<file path="config.mk">
export PLATFORM = ihp-sg13g2
export DESIGN_NAME = quad_xor_tester
export DESIGN_NICKNAME = d
export VERILOG_FILES = /design/src/rtl/xor_tester_pkg.sv /design/src/rtl/quad_xor_tester_sync_2ff.sv /design/src/rtl/quad_xor_tester.sv
export SDC_FILE = /design/constraint.sdc
export NUM_CORES = 1
export LEC_CHECK = 0
export CELL_PAD_IN_SITES_DETAIL_PLACEMENT = 1
export CELL_PAD_IN_SITES_GLOBAL_PLACEMENT = 1
export CORE_ASPECT_RATIO = 0.8
export CORE_UTILIZATION = 49
export DETAILED_ROUTE_END_ITERATION = 16
export DONT_BUFFER_PORTS = 1
export MAX_ROUTING_LAYER = Metal4
export PLACE_DENSITY = 0.9
export SLEW_MARGIN = 25
export SYNTH_ARGS = -nofsm -noshare
export SYNTH_HDL_FRONTEND = slang
export SYNTH_HIERARCHICAL = 1
export SYNTH_SLANG_ARGS = --single-unit
</file>
<file path="constraint.sdc">
create_clock -name clk -period 1.2 [get_ports clk]
set_clock_uncertainty 0.2 [all_clocks]
set_input_delay 0.12 -clock clk [delete_from_list [all_inputs] [get_ports clk]]
set_output_delay 0.12 -clock clk [all_outputs]
set_load 0.01 [all_outputs]
</file>
<file path="src/rtl/xor_tester_pkg.sv">
// Shared types and helpers for the quad XOR gate self-tester.
package xor_tester_pkg;

  typedef enum logic [2:0] {
    IDLE   = 3'd0,
    DRIVE  = 3'd1,
    SETTLE = 3'd2,
    SAMPLE = 3'd3,
    DONE   = 3'd4
  } state_t;

  localparam int VEC_W      = 2;
  localparam int SETTLE_MIN = 3;
  localparam int SETTLE_MAX = 255;

  function automatic logic expected_y(input logic [VEC_W-1:0] vec);
    return vec[1] ^ vec[0];
  endfunction

  // Vector index applied to gate i on step k when gates are staggered.
  function automatic logic [VEC_W-1:0] rotate(input logic [VEC_W-1:0] k, input int i);
    return k + VEC_W'(i);
  endfunction

endpackage

</file>
<file path="src/rtl/quad_xor_tester_sync_2ff.sv">
// Two-flop synchronizer for the asynchronous gate outputs; resets to zero.
module sync_2ff #(
  parameter int WIDTH = 4
) (
  input  logic             clk,
  input  logic             rst,
  input  logic [WIDTH-1:0] d,
  output logic [WIDTH-1:0] q
);

  logic [WIDTH-1:0] meta_r;

  // Two-stage capture of d into the clk domain.
  always_ff @(posedge clk) begin
    if (rst) begin
      meta_r <= '0;
      q      <= '0;
    end else begin
      meta_r <= d;
      q      <= meta_r;
    end
  end

endmodule

</file>
<file path="src/rtl/quad_xor_tester.sv">
// Self-test engine for a quad 2-input XOR gate: walks the truth table, reports per-gate result.
// Build option XOR_TESTER_STAGGER_EN rotates the vector per gate to expose output bridging.
module quad_xor_tester
  import xor_tester_pkg::*;
#(
  parameter int SETTLE_CYCLES = 4
) (
  input  logic       clk,
  input  logic       rst,
  input  logic       start,
  output logic [3:0] a_out,
  output logic [3:0] b_out,
  input  logic [3:0] y_in,
  output logic       busy,
  output logic       done,
  output logic       pass,
  output logic [3:0] fail_mask,
  output logic [1:0] vec_idx
);

  localparam int SETTLE_EFF = (SETTLE_CYCLES < SETTLE_MIN) ? SETTLE_MIN :
                              (SETTLE_CYCLES > SETTLE_MAX) ? SETTLE_MAX : SETTLE_CYCLES;
  localparam logic [7:0] SETTLE_LOAD = 8'(SETTLE_EFF - 1);

  state_t     state_r;
  logic [7:0] cnt_r;
  logic [3:0] sync_y_s;
  logic [3:0] vec_a_s;
  logic [3:0] vec_b_s;
  logic [3:0] exp_y_s;
  logic [1:0] gate_vec_s;

  sync_2ff #(.WIDTH(4)) u_sync (
    .clk (clk),
    .rst (rst),
    .d   (y_in),
    .q   (sync_y_s)
  );

  // Per-gate stimulus and expected output for the current step.
  always_comb begin
    vec_a_s    = 4'b0000;
    vec_b_s    = 4'b0000;
    exp_y_s    = 4'b0000;
    gate_vec_s = 2'b00;
    for (int i = 0; i < 4; i++) begin
`ifdef XOR_TESTER_STAGGER_EN
      gate_vec_s = rotate(vec_idx, i);
`else
      gate_vec_s = vec_idx;
`endif
      vec_a_s[i] = gate_vec_s[1];
      vec_b_s[i] = gate_vec_s[0];
      exp_y_s[i] = expected_y(gate_vec_s);
    end
  end

  // Test sequencer with registered outputs.
  always_ff @(posedge clk) begin
    if (rst) begin
      state_r   <= IDLE;
      cnt_r     <= 8'd0;
      a_out     <= 4'b0000;
      b_out     <= 4'b0000;
      busy      <= 1'b0;
      done      <= 1'b0;
      pass      <= 1'b0;
      fail_mask <= 4'b0000;
      vec_idx   <= 2'd0;
    end else begin
      case (state_r)
        IDLE: begin
          done <= 1'b0;
          if (start) begin
            busy      <= 1'b1;
            fail_mask <= 4'b0000;
            pass      <= 1'b0;
            vec_idx   <= 2'd0;
            state_r   <= DRIVE;
          end else begin
            state_r   <= IDLE;
          end
        end
        DRIVE: begin
          a_out   <= vec_a_s;
          b_out   <= vec_b_s;
          cnt_r   <= SETTLE_LOAD;
          state_r <= SETTLE;
        end
        SETTLE: begin
          if (cnt_r == 8'd0) begin
            state_r <= SAMPLE;
          end else begin
            cnt_r   <= cnt_r - 8'd1;
          end
        end
        SAMPLE: begin
          fail_mask <= fail_mask | (sync_y_s ^ exp_y_s);
          if (vec_idx == 2'd3) begin
            state_r <= DONE;
          end else begin
            vec_idx <= vec_idx + 2'd1;
            state_r <= DRIVE;
          end
        end
        DONE: begin
          done    <= 1'b1;
          busy    <= 1'b0;
          pass    <= (fail_mask == 4'b0000);
          a_out   <= 4'b0000;
          b_out   <= 4'b0000;
          state_r <= IDLE;
        end
        default: begin
          state_r <= IDLE;
        end
      endcase
    end
  end

endmodule

</file>
After elaboration in Yosys (flattened, before gate mapping)
Index checks and enable logic that the tools add are counted.

operators by class
  add/sub/neg operators = 2
  eq/ne operators = 9
  mux-type cells = 18
  bitwise logic cells = 3
  reduce and logical (&&, ||, !) cells = 11

operator list
  kind                                                                   count
  4-bit case mux with 2 select lines                                     3
  8-bit case mux with 2 select lines                                     1
  3-bit case mux with 4 select lines                                     1
  8-bit zero test                                                        1
  8-bit two-way mux                                                      1
  2-bit inequality test, second input constant                           4
  2-bit nonzero test                                                     4
  8-bit by 1-bit subtractor with 8-bit output, second input constant     1
  3-bit by 2-bit equality test with 1-bit output, second input constant  2
  3-bit two-way mux                                                      2
  1-bit case mux with 2 select lines                                     3
  2-bit AND reduction                                                    3
  4-bit zero test                                                        1
  2-bit two-way mux                                                      2
  4-bit two-way mux                                                      1
  4-bit bitwise OR                                                       1
  2-bit case mux with 2 select lines                                     1
  4-bit bitwise XOR                                                      1
  3-bit by 1-bit equality test with 1-bit output, second input constant  1
  3-bit equality test, second input constant                             1
  3-bit zero test                                                        1
  1-bit two-way mux                                                      3
  3-bit AND reduction                                                    1
  2-bit by 1-bit adder with 2-bit output, second input constant          1
  2 further kinds                                                        2

storage, ports and cells
  register bits = 36
  input bits = 7
  output and inout port bits = 17
  logic and storage cells = 54

Longest topological paths before layout
Gate-level depths: netlist (run 1).

  depth in word-level cells = 4
  depth in mapped cells = 5

Cells and area by module
The synthesis (run 1) kept the hierarchy.

modules (own cells, without submodules)
  module           times used  cells an instance  area each (um^2)  sequential area each (um^2)
  quad_xor_tester  1           140                2213.2            1077.8
  sync_2ff         1           17                 471.7             391.9

Worst setup path before layout (run 1)
OpenSTA, ideal clock, no wires.

  path type = register to register
  start = register state_r[0]
  end = register cnt_r[4]
  library setup time = 0.127 ns
  data arrival time = 0.710 ns
  data required time = 0.873 ns
  setup slack = 0.163 ns
  cell stages (with the launch flop) = 5
  clock period less this slack = 1.037 ns
  cell sequence = dfrbpq_1 nand2b_2 nor4_2 nand4_1 o21ai_1

on the way
  word-level cells in the longest chain between the ends = 3
  elaborated cells on any way between the ends = 6

RTL lines
  what                                                                                                                     line                   RTL
  start: declaration                                                                                                       quad_xor_tester.sv:25  state_t state_r;
  start signal: assignment                                                                                                 quad_xor_tester.sv:61  state_r <= IDLE;
  start signal: assignment                                                                                                 quad_xor_tester.sv:79  state_r <= DRIVE;
  start signal: assignment                                                                                                 quad_xor_tester.sv:81  state_r <= IDLE;
  3-bit by 2-bit equality test with 1-bit output / 3-bit by 1-bit equality test with 1-bit output (equally long branches)  quad_xor_tester.sv:71  case (state_r)
  2-bit inequality test (no source line) / 2-bit nonzero test (equally long branches)                                      -
  2-bit AND reduction (no source line)                                                                                     -
  end signal: assignment                                                                                                   quad_xor_tester.sv:94  cnt_r <= cnt_r - 8'd1;
  end: declaration                                                                                                         quad_xor_tester.sv:26  logic [7:0] cnt_r;

Parallel ways exist; a longest one is shown, timed or not.
A chain may end at the register's enable or synchronous reset.

Worst setup path in the final report (run 1)
  start = register cnt_r[6]
  end = register cnt_r[6]

on the way
  word-level cells in the longest chain between the ends = 3
  elaborated cells on any way between the ends = 6

RTL lines
  what                                                                                   line
  8-bit by 1-bit subtractor with 8-bit output / 8-bit zero test (equally long branches)  quad_xor_tester.sv:94, quad_xor_tester.sv:91
  8-bit two-way mux / 2-bit inequality test (equally long branches)                      -
  8-bit case mux with 2 select lines / 2-bit AND reduction (equally long branches)       -

Parallel ways exist; a longest one is shown, timed or not. The select of a mux whose other input is x is not followed.

==> flow_metrics.py, run 1 <==
metrics = {
    "job": {
        "max-cap-violations": 0,
    },
    "worst_setup_path": {
        "arrival_ns": 1.05,
        "r2r_cells": 4,
        "reg2reg_slack_ns": 0.05,
        "cpMostUsedCell": "nand2b_1",
        "slowest_stage": "dlygate4sd3_1",
        "worst-path-max-fanout": 4,
        "critPathRequiredTime_ns": 1.10,
        "start_kind": "flop",
        "r2r_start": "cnt_r[6]",
        "slowest_delay_ns": 0.38,
        "path_class": "reg -> reg",
        "worstPathCellList": "nand2b_1, dlygate4sd3_1, a221oi_1, nand2b_1",
        "regToRegEndpoint": "cnt_r[6]",
        "end_kind": "flop",
    },
    "placed_design": {
        "dpl_cell_area_mm2": 0.00288,
        "hpwl_um": 3350,
        "place_congestion": 0.591,
        "dp.cells": 185,
        "io_buffers": 0,
    },
    "status": {
        "status": "finished, violations left",
        "violations": "hold timing",
    },
    "clocking": {
        "cts.htree.levels": 3,
        "holdBufCountCts": 14,
        "clock_latency_ns": 0.22,
        "clk_pin_slew_worst_paths_ns": 0.04,
        "tritoncts": "built",
        "clockBufferDepth": 2,
        "cts_root_buffer": "buf_4",
        "clock_sinks": 30,
        "cts_buffers": 9,
    },
    "yosys": {
        "synthFlopType": "dfrbpq_1",
        "yosysWarningCount": 4,
        "synth_top_area_share_pct": 54.7,
        "synth_area_per_cell_um2": 17.1,
        "synth_seq_area_share_pct": 54.7,
        "yosysMostFrequentCell": "dfrbpq_1",
        "yosys.area.top_type": "dfrbpq_1",
        "netlist_instances": 157,
        "yosysUniqueCellTypes": 30,
        "synth_area_leaders": "dfrbpq_1 55%, nor2b_1 5.7%, o21ai_1 5.1%",
        "syn_area_mm2": 0.00269,
        "ys_ff_latch": 30,
        "synthTopCellsByCount": "30 x dfrbpq_1, 17 x nor2b_1, 15 x o21ai_1",
    },
    "floorplan": {
        "initial_core_util_pct": 50.9,
        "die_area_mm2": 0.0119,
        "die_x_um": 118,
        "num_rows": 17,
        "io_pins": 24,
        "tap_cells": 0,
        "coreArea_mm2": 0.00527,
        "die_height_um": 101,
    },
    "power_and_ir_drop": {
        "power_density_mw_per_mm2": 641,
        "p_total_w": 0.00211,
        "leakage_nw": 115,
        "ir_drop_mv": 6.30,
    },
    "global_route": {
        "antenna_found_initial": 0,
        "overflow": 0,
        "grt_use_total_pct": 9.16,
        "grt_max_degree": 27,
        "grt_pass1_wl_um": 8770,
        "grt_pass1_vias": 1342,
    },
    "sta": {
        "drv_slew": 0,
        "grt_setup_unrepaired": "true",
        "timing.fmax_ghz": 0.867,
        "fin_crit_sh_pct": 96.2,
        "finalHoldViolations": 22,
        "max_slew_margin_pct": 90.0,
        "setup_violations": 0,
        "tns_ns": 0,
        "hold_ws_ns": -0.250,
        "tightest_slew_ns": 0.252,
        "drv_fanout": 0,
        "period_minus_slack_ns": 1.15,
    },
    "routing": {
        "first_pass_iters": 5,
        "wire_per_inst_um": 24.4,
        "remaining_drc_errors": 0,
        "wl_um": 5210,
        "route.metal3.wl_um": 1930,
        "vias": 1256,
        "drtAntennaViolNets": 0,
        "initialDrtViolationCount": 84,
        "wl_metal2_um": 3050,
        "route.metal4.wl_um": 236,
        "avgViaCountPerCell": 5.87,
    },
    "finish": {
        "area_growth_pct": 22.8,
        "fill_cells": 356,
        "finish.utilization_pct": 62.5,
        "postLayoutCellArea_mm2": 0.00330,
        "stdcell_count": 214,
        "nets": 221,
        "drive_gt1_share_pct": 13.6,
        "n_antenna_cell": 0,
    },
    "hold_path": {
        "min_path_type": "in -> reg",
        "min_from": "rst",
        "hold_path_depth": 1,
        "whs_endpoint": "vec_idx[0]",
    },
}
## power by group
| group | switching (W) | internal (W) | total [W] |
|---|---|---|---|
| clock network | 0.000239 | 0.000278 | 0.000518 |
| logic | 0.000103 | 0.0000829 | 0.000186 |
| registers | 0.0000173 | 0.00139 | 0.00141 |
## logic make-up after synthesis
| group | after synthesis | share of synthesized area [%] |
|---|---|---|
| buffers and inverters | 19 | 5.00 |
| other | 2 | 0.541 |
| flip-flops | 30 | 54.7 |
| AO/OA/AOI/OAI | 41 | 15.0 |
| XOR/XNOR | 5 | 2.70 |
| AND/OR/NAND/NOR | 60 | 22.0 |
## cell type report
class / count / area, um^2 / area share (%)
sequential: 30 / 1480 / 45.0
multi-input combinational: 106 / 1070 / 32.5
timing repair buffer: 29 / 339 / 10.3
tie: 30 / 218 / 6.60
clock buffer: 9 / 131 / 3.96
inverter: 8 / 43.5 / 1.32
clock inverter: 2 / 10.9 / 0.330
## per-stage QoR
step	setup slack (ns)	hold slack, ns
floorplan	0.163	-0.0272
global placement	0.110	-0.0182
detailed placement	0.0502	-0.0183
CTS	0.00338	-0.246
global route	-0.00180	-0.254
finish	0.0461	-0.250
## worst max-delay path: cells and delay by family, from the launching register on
family,cells,cell delay [ns]
AND/OR/NAND/NOR,2,0.15
buffers and inverters,1,0.38
flip-flops,1,0.20
AO/OA/AOI/OAI,1,0.10
## layout by cell type, fill, tap and decap left out, types with 2 or more instances in the layout
| cell | Yosys | final |
|---|---|---|
| tiehi | 2 | 30 |
| dfrbpq_1 | 30 | 23 |
| nor2b_1 | 17 | 17 |
| o21ai_1 | 15 | 15 |
| buf_1 | 8 | 14 |
| a21oi_1 | 14 | 13 |
| dlygate4sd3_1 | 0 | 12 |
| inv_1 | 8 | 10 |
| a22oi_1 | 9 | 9 |
| buf_4 | 1 | 9 |
| nor2_1 | 7 | 7 |
| dfrbpq_2 | 0 | 7 |
| nand2_1 | 5 | 5 |
| xnor2_1 | 5 | 5 |
| nand2b_1 | 4 | 4 |
| nor2_2 | 4 | 4 |
| and2_1 | 4 | 4 |
| or2_1 | 3 | 3 |
| nand3b_1 | 3 | 3 |
| a221oi_1 | 2 | 2 |
| nor3_1 | 2 | 2 |
| and3_1 | 2 | 2 |
| nor4_2 | 2 | 2 |
| buf_2 | 2 | 2 |
## state kept, by name, indices dropped and copies added, names as in the netlist
| register | flops |
|---|---|
| fail_mask | 4 |
| a_out | 1 |
| done | 1 |
| busy | 1 |
| pass | 1 |
| vec_idx | 2 |
| b_out | 1 |
| u_sync/meta_r | 4 |
| u_sync/q | 4 |
| cnt_r | 8 |
| state_r | 3 |
## per-layer routing
layer | GRT usage, % | share of wire [%]
Metal2 | 19.2 | 58
Metal4 | 0.0392 | 4.5
Metal5 | - | 0
Metal3 | 8.46 | 37
## how the worst max path moves through the flow
stage	from	endpoint	depth (start not counted)
after global placement	state_r[2]	cnt_r[3]	5
after detailed placement	state_r[2]	cnt_r[3]	5
after CTS	cnt_r[5]	cnt_r[5]	4
after global routing	cnt_r[6]	cnt_r[6]	4
final	cnt_r[6]	cnt_r[6]	4
after floorplan	state_r[0]	cnt_r[4]	4
## repair_timing
action,in CTS,in global routing
setup buffers,0,6
gates resized for setup,0,11
setup endpoints to repair,0,14
hold endpoints to repair,30,21
No activity file was read; power rests on OpenSTA's default activity.
==> run 2, diff against run 1 <==
Settings changed: CORE_MARGIN set to 20, HOLD_SLACK_MARGIN set to 0.06, RECOVER_POWER set to 50.
==> flow_metrics.py, run 2 (same netlist as run 1, synthesis figures left out) <==
metrics = {
    "sta": {
        "grt_setup_unrepaired": "true",
        "max_slew_margin_pct": 90.7,
        "setup_violations": 6,
        "drv_slew": 0,
        "timing.fmax_ghz": 0.801,
        "tightest_slew_ns": 0.233,
        "finalHoldViolations": 22,
        "hold_ws_ns": -0.246,
        "tns_ns": -0.112,
        "period_minus_slack_ns": 1.25,
        "drv_fanout": 0,
        "timing.final.ws_setup_ns": -0.0479,
        "fin_crit_sh_pct": 104,
    },
    "global_route": {
        "grt_use_total_pct": 9.56,
        "overflow": 0,
        "grt_max_degree": 27,
        "antenna_found_initial": 0,
        "grt_use_metal2_pct": 19.6,
        "grt_pass1_vias": 1312,
        "grtUsagemetal3_pct": 9.14,
        "busiest_layer": "Metal2",
        "use_metal4_pct": 0.151,
        "grt_pass1_wl_um": 9490,
    },
    "routing": {
        "wire_per_inst_um": 30.6,
        "route.metal3.wl_um": 2990,
        "remaining_drc_errors": 0,
        "route.metal4.wl_um": 537,
        "drtAntennaViolNets": 0,
        "initialDrtViolationCount": 167,
        "first_pass_iters": 4,
        "vias": 1447,
        "wl_um": 6940,
        "avgViaCountPerCell": 6.37,
        "wl_metal2_um": 3420,
    },
    "worst_setup_path": {
        "reg2reg_slack_ns": -0.05,
        "start_kind": "flop",
        "slowest_stage": "dfrbpq_2",
        "path_class": "reg -> reg",
        "endpoint": "state_r[0]",
        "worst-path-max-fanout": 3,
        "worstPathCellList": "or2_1, or3_1, o21ai_1, buf_2, and2_1",
        "arrival_ns": 1.15,
        "regToRegEndpoint": "state_r[0]",
        "r2r_cells": 5,
        "startpoint": "cnt_r[0]",
        "critPathRequiredTime_ns": 1.10,
        "end_kind": "flop",
        "slowest_delay_ns": 0.20,
        "r2r_start": "cnt_r[0]",
    },
    "clocking": {
        "tritoncts": "built",
        "clock_sinks": 30,
        "cts_buffers": 9,
        "cts_root_buffer": "buf_4",
        "clk_pin_slew_worst_paths_ns": 0.04,
        "cts.htree.levels": 3,
        "clockBufferDepth": 2,
        "clock_latency_ns": 0.22,
        "holdBufCountCts": 11,
    },
    "floorplan": {
        "initial_core_util_pct": 53.8,
        "num_rows": 16,
        "tap_cells": 0,
        "die_area_mm2": 0.0130,
        "die_height_um": 106,
        "coreArea_mm2": 0.00499,
        "die_x_um": 123,
        "io_pins": 24,
    },
    "finish": {
        "final_cell_mix": "30 x tiehi, 24 x dfrbpq_1, 24 x buf_1, 16 x nor2b_1, 15 x o21ai_1",
        "postLayoutCellArea_mm2": 0.00339,
        "largest_reg_flops": 8,
        "nets": 234,
        "regMostFlops": "cnt_r",
        "finish.utilization_pct": 67.8,
        "drive_gt1_share_pct": 15.0,
        "area_growth_pct": 26.1,
        "final_common_cell": "tiehi",
        "n_antenna_cell": 0,
    },
    "placed_design": {
        "place_congestion": 0.611,
        "io_buffers": 0,
        "dpl_cell_area_mm2": 0.00287,
        "dp_slack_ns": 0.000661,
        "hpwl_um": 3610,
    },
    "power_and_ir_drop": {
        "power_density_mw_per_mm2": 641,
        "ir_drop_mv": 3.89,
        "leakage_nw": 93.8,
    },
    "status": {
        "status": "finished, violations left",
        "violations": "hold timing, setup timing",
    },
    "hold_path": {
        "min_path_type": "in -> reg",
    },
    "job": {
        "max-cap-violations": 0,
    },
}
run 2: worst max-delay path: cells and delay by family, from the launching register on:
| kind | cells | cell delay, ns |
|---|---|---|
| AND/OR/NAND/NOR | 3 | 0.43 |
| flip-flops | 1 | 0.20 |
| AO/OA/AOI/OAI | 1 | 0.16 |
| buffers and inverters | 1 | 0.13 |
run 2: area by class of cell:
| type | count | area (um^2) |
|---|---|---|
| Fill cell | 318 | 1610 |
| Sequential cell | 30 | 1480 |
| Multi-Input combinational cell | 106 | 1080 |
| Timing Repair Buffer | 42 | 423 |
| Tie cell | 30 | 218 |
| Clock buffer | 9 | 131 |
| Inverter | 8 | 43.5 |
| Clock inverter | 2 | 10.9 |
run 2: how the worst min path moves through the flow:
stage | start | cells after the start | slack, ns | endpoint
6_report | rst | 1 | -0.25 | a_out[2]
5_1_grt | rst | 1 | -0.27 | a_out[2]
4_1_cts | rst | 1 | -0.24 | b_out[2]
3_5_place_dp | rst | 1 | -0.02 | u_sync/meta_r[1]
3_3_place_gp | rst | 1 | -0.02 | u_sync/meta_r[1]
2_1_floorplan | rst | 1 | -0.03 | u_sync/meta_r[0]
run 2: report_power, final:
part | switching, W | total [W] | internal [W]
clock | 0.000249 | 0.000527 | 0.000279
combinational | 0.000136 | 0.000235 | 0.0000992
sequential | 0.0000160 | 0.00141 | 0.00139
run 2: metal layers:
layer,share of wire (%),vias to the layer above
Metal1,-,666
Metal2,49,705
Metal3,43,76
Metal4,7.7,0
Metal5,0,-
run 2: what timing repair did:
action / in CTS / in global routing
hold endpoints to repair: 30 / 22
pin swaps: 2 / 11
setup buffers: 3 / 20
setup endpoints to repair: 2 / 15
gates resized for setup: 0 / 11
run 2: through the flow:
step	instances	total power (W)
floorplan	185	0.00154
global placement	183	0.00156
detailed placement	183	0.00157
CTS	208	0.00211
global route	227	0.00225
finish	227	0.00217
==> run 3, diff against run 2 <==
Settings changed: CORE_ASPECT_RATIO 0.8 to 0.9, CTS_BUF_LIST set to sg13g2_buf_16.
==> flow_metrics.py, run 3 (same netlist as run 1, synthesis figures left out) <==
metrics = {
    "status": {
        "status": "finished, violations left",
        "violations": "hold timing",
    },
    "sta": {
        "finalHoldViolations": 18,
        "setup_violations": 0,
        "drv_slew": 0,
        "timing.fmax_ghz": 0.852,
        "drv_fanout": 0,
        "period_minus_slack_ns": 1.17,
        "fin_crit_sh_pct": 97.8,
        "tns_ns": 0,
        "tightest_slew_ns": 0.270,
        "max_slew_margin_pct": 89.2,
        "hold_ws_ns": -0.179,
    },
    "finish": {
        "area_growth_pct": 33.5,
        "multi_input_area_mm2": 0.00109,
        "fill_cells": 309,
        "final_cell_mix": "30 x tiehi, 25 x dfrbpq_1, 15 x o21ai_1, 15 x nor2b_1, 14 x buf_1",
        "nets": 222,
        "n_antenna_cell": 0,
        "largest_reg_flops": 8,
        "final_common_cell": "tiehi",
        "regMostFlops": "cnt_r",
        "seq_area_mm2": 0.00148,
        "drive_gt1_share_pct": 14.9,
    },
    "job": {
        "max-cap-violations": 0,
    },
    "power_and_ir_drop": {
        "ir_drop_mv": 6.40,
        "power_density_mw_per_mm2": 867,
        "leakage_nw": 89.0,
    },
    "worst_setup_path": {
        "crit_family": "simple AND/OR/NAND/NOR gates",
        "end_kind": "flop",
        "worst-path-max-fanout": 6,
        "slowest_delay_ns": 0.21,
        "path_class": "reg -> reg",
        "slowest_stage": "dfrbpq_2",
        "critPathRequiredTime_ns": 1.02,
        "arrival_ns": 1.00,
        "start_kind": "flop",
        "critPathBufInv": 1,
        "worstPathCellList": "or2_1, or3_1, o21ai_1, buf_2, a221oi_1",
        "reg2reg_slack_ns": 0.03,
        "r2r_start": "cnt_r[0]",
        "regToRegEndpoint": "cnt_r[0]",
        "r2r_cells": 5,
    },
    "clocking": {
        "cts_root_buffer": "buf_16",
        "cts_buffers": 9,
        "clock_sinks": 30,
        "clock_latency_ns": 0.16,
        "holdBufCountCts": 11,
        "clockBufferDepth": 2,
        "clk_pin_slew_worst_paths_ns": 0.02,
        "cts.htree.levels": 3,
        "tritoncts": "built",
    },
    "global_route": {
        "grt_use_metal2_pct": 21.5,
        "overflow": 0,
        "grtUsagemetal3_pct": 9.99,
        "use_metal4_pct": 0.691,
        "busiest_layer": "Metal2",
        "grt_pass1_vias": 1413,
        "grt_use_total_pct": 10.6,
        "grt_pass1_wl_um": 10600,
        "antenna_found_initial": 0,
        "grt_max_degree": 27,
    },
    "floorplan": {
        "tap_cells": 0,
        "die_x_um": 118,
        "die_height_um": 110,
        "io_pins": 24,
        "die_area_mm2": 0.0130,
        "num_rows": 17,
        "initial_core_util_pct": 53.7,
        "coreArea_mm2": 0.00500,
    },
    "routing": {
        "remaining_drc_errors": 0,
        "wl_um": 7140,
        "avgViaCountPerCell": 6.50,
        "first_pass_iters": 4,
        "wire_per_inst_um": 33.2,
        "initialDrtViolationCount": 120,
        "vias": 1397,
        "drtAntennaViolNets": 0,
    },
    "hold_path": {
        "hold_path_depth": 1,
        "whs_endpoint": "vec_idx[0]",
        "min_from": "rst",
        "min_path_type": "in -> reg",
    },
    "placed_design": {
        "io_buffers": 0,
        "hpwl_um": 3550,
        "place_congestion": 0.618,
    },
}
==> run 3: changes by cell type in the layout (fill, tap and decap cells not counted) <==
cell      before  now
buf_1         24   14
nor2b_2        1    2
dfrbpq_1      24   25
buf_2          6    4
buf_4         10    0
dfrbpq_2       6    5
buf_16         0    9
buf_8          0    1
nor2b_1       16   15
==> run 3: power by group <==
part | switching, W | internal (W) | total (W)
Clock | 0.000390 | 0.00109 | 0.00148
Sequential | 0.0000233 | 0.00140 | 0.00142
Combinational | 0.000120 | 0.0000840 | 0.000204
Total | 0.000533 | 0.00257 | 0.00311
==> run 3: metrics by stage <==
step	setup WS [ns]	utilization (%)	instance area (um^2)	power [W]	instances
3_5_place_dp	0.0530	58.1	2900	0.00157	186
3_3_place_gp	0.0969	58.1	2900	0.00156	186
2_1_floorplan	0.163	-	2890	0.00154	185
6_report	0.0263	71.8	3590	0.00311	215
4_1_cts	0.00194	70.1	3500	0.00306	208
5_1_grt	-0.0319	71.8	3590	0.00318	215
==> run 3: layout make-up <==
type | count | share of cell area [%]
flip-flops and latches | 30 | 41.2
multi-input cells | 106 | 30.3
clock buffers | 9 | 11.4
repair buffers | 30 | 9.51
tie cells | 30 | 6.07
inverters | 8 | 1.21
clock inverters | 2 | 0.304
==> run 3: worst max path at each step <==
stage	start	to	slack [ns]	depth (start not counted)
final	cnt_r[0]	cnt_r[0]	0.03	5
after global routing	state_r[0]	cnt_r[4]	-0.03	5
after CTS	state_r[1]	cnt_r[2]	0.002	5
after detailed placement	cnt_r[0]	cnt_r[5]	0.05	4
after global placement	state_r[0]	cnt_r[4]	0.1	4
after floorplan	state_r[0]	cnt_r[4]	0.16	4
==> run 3: metal layers <==
layer	up-vias	wire length (um)
Metal3	60	2740
Metal1	640	-
Metal5	-	0
Metal2	697	3940
Metal4	0	463
==> run 3: repair_timing <==
action	in CTS	in global routing
gates resized for setup	1	9
endpoints found under the hold margin	30	20
endpoints found under the setup margin	1	10
setup buffers	0	7
pin swaps	0	7
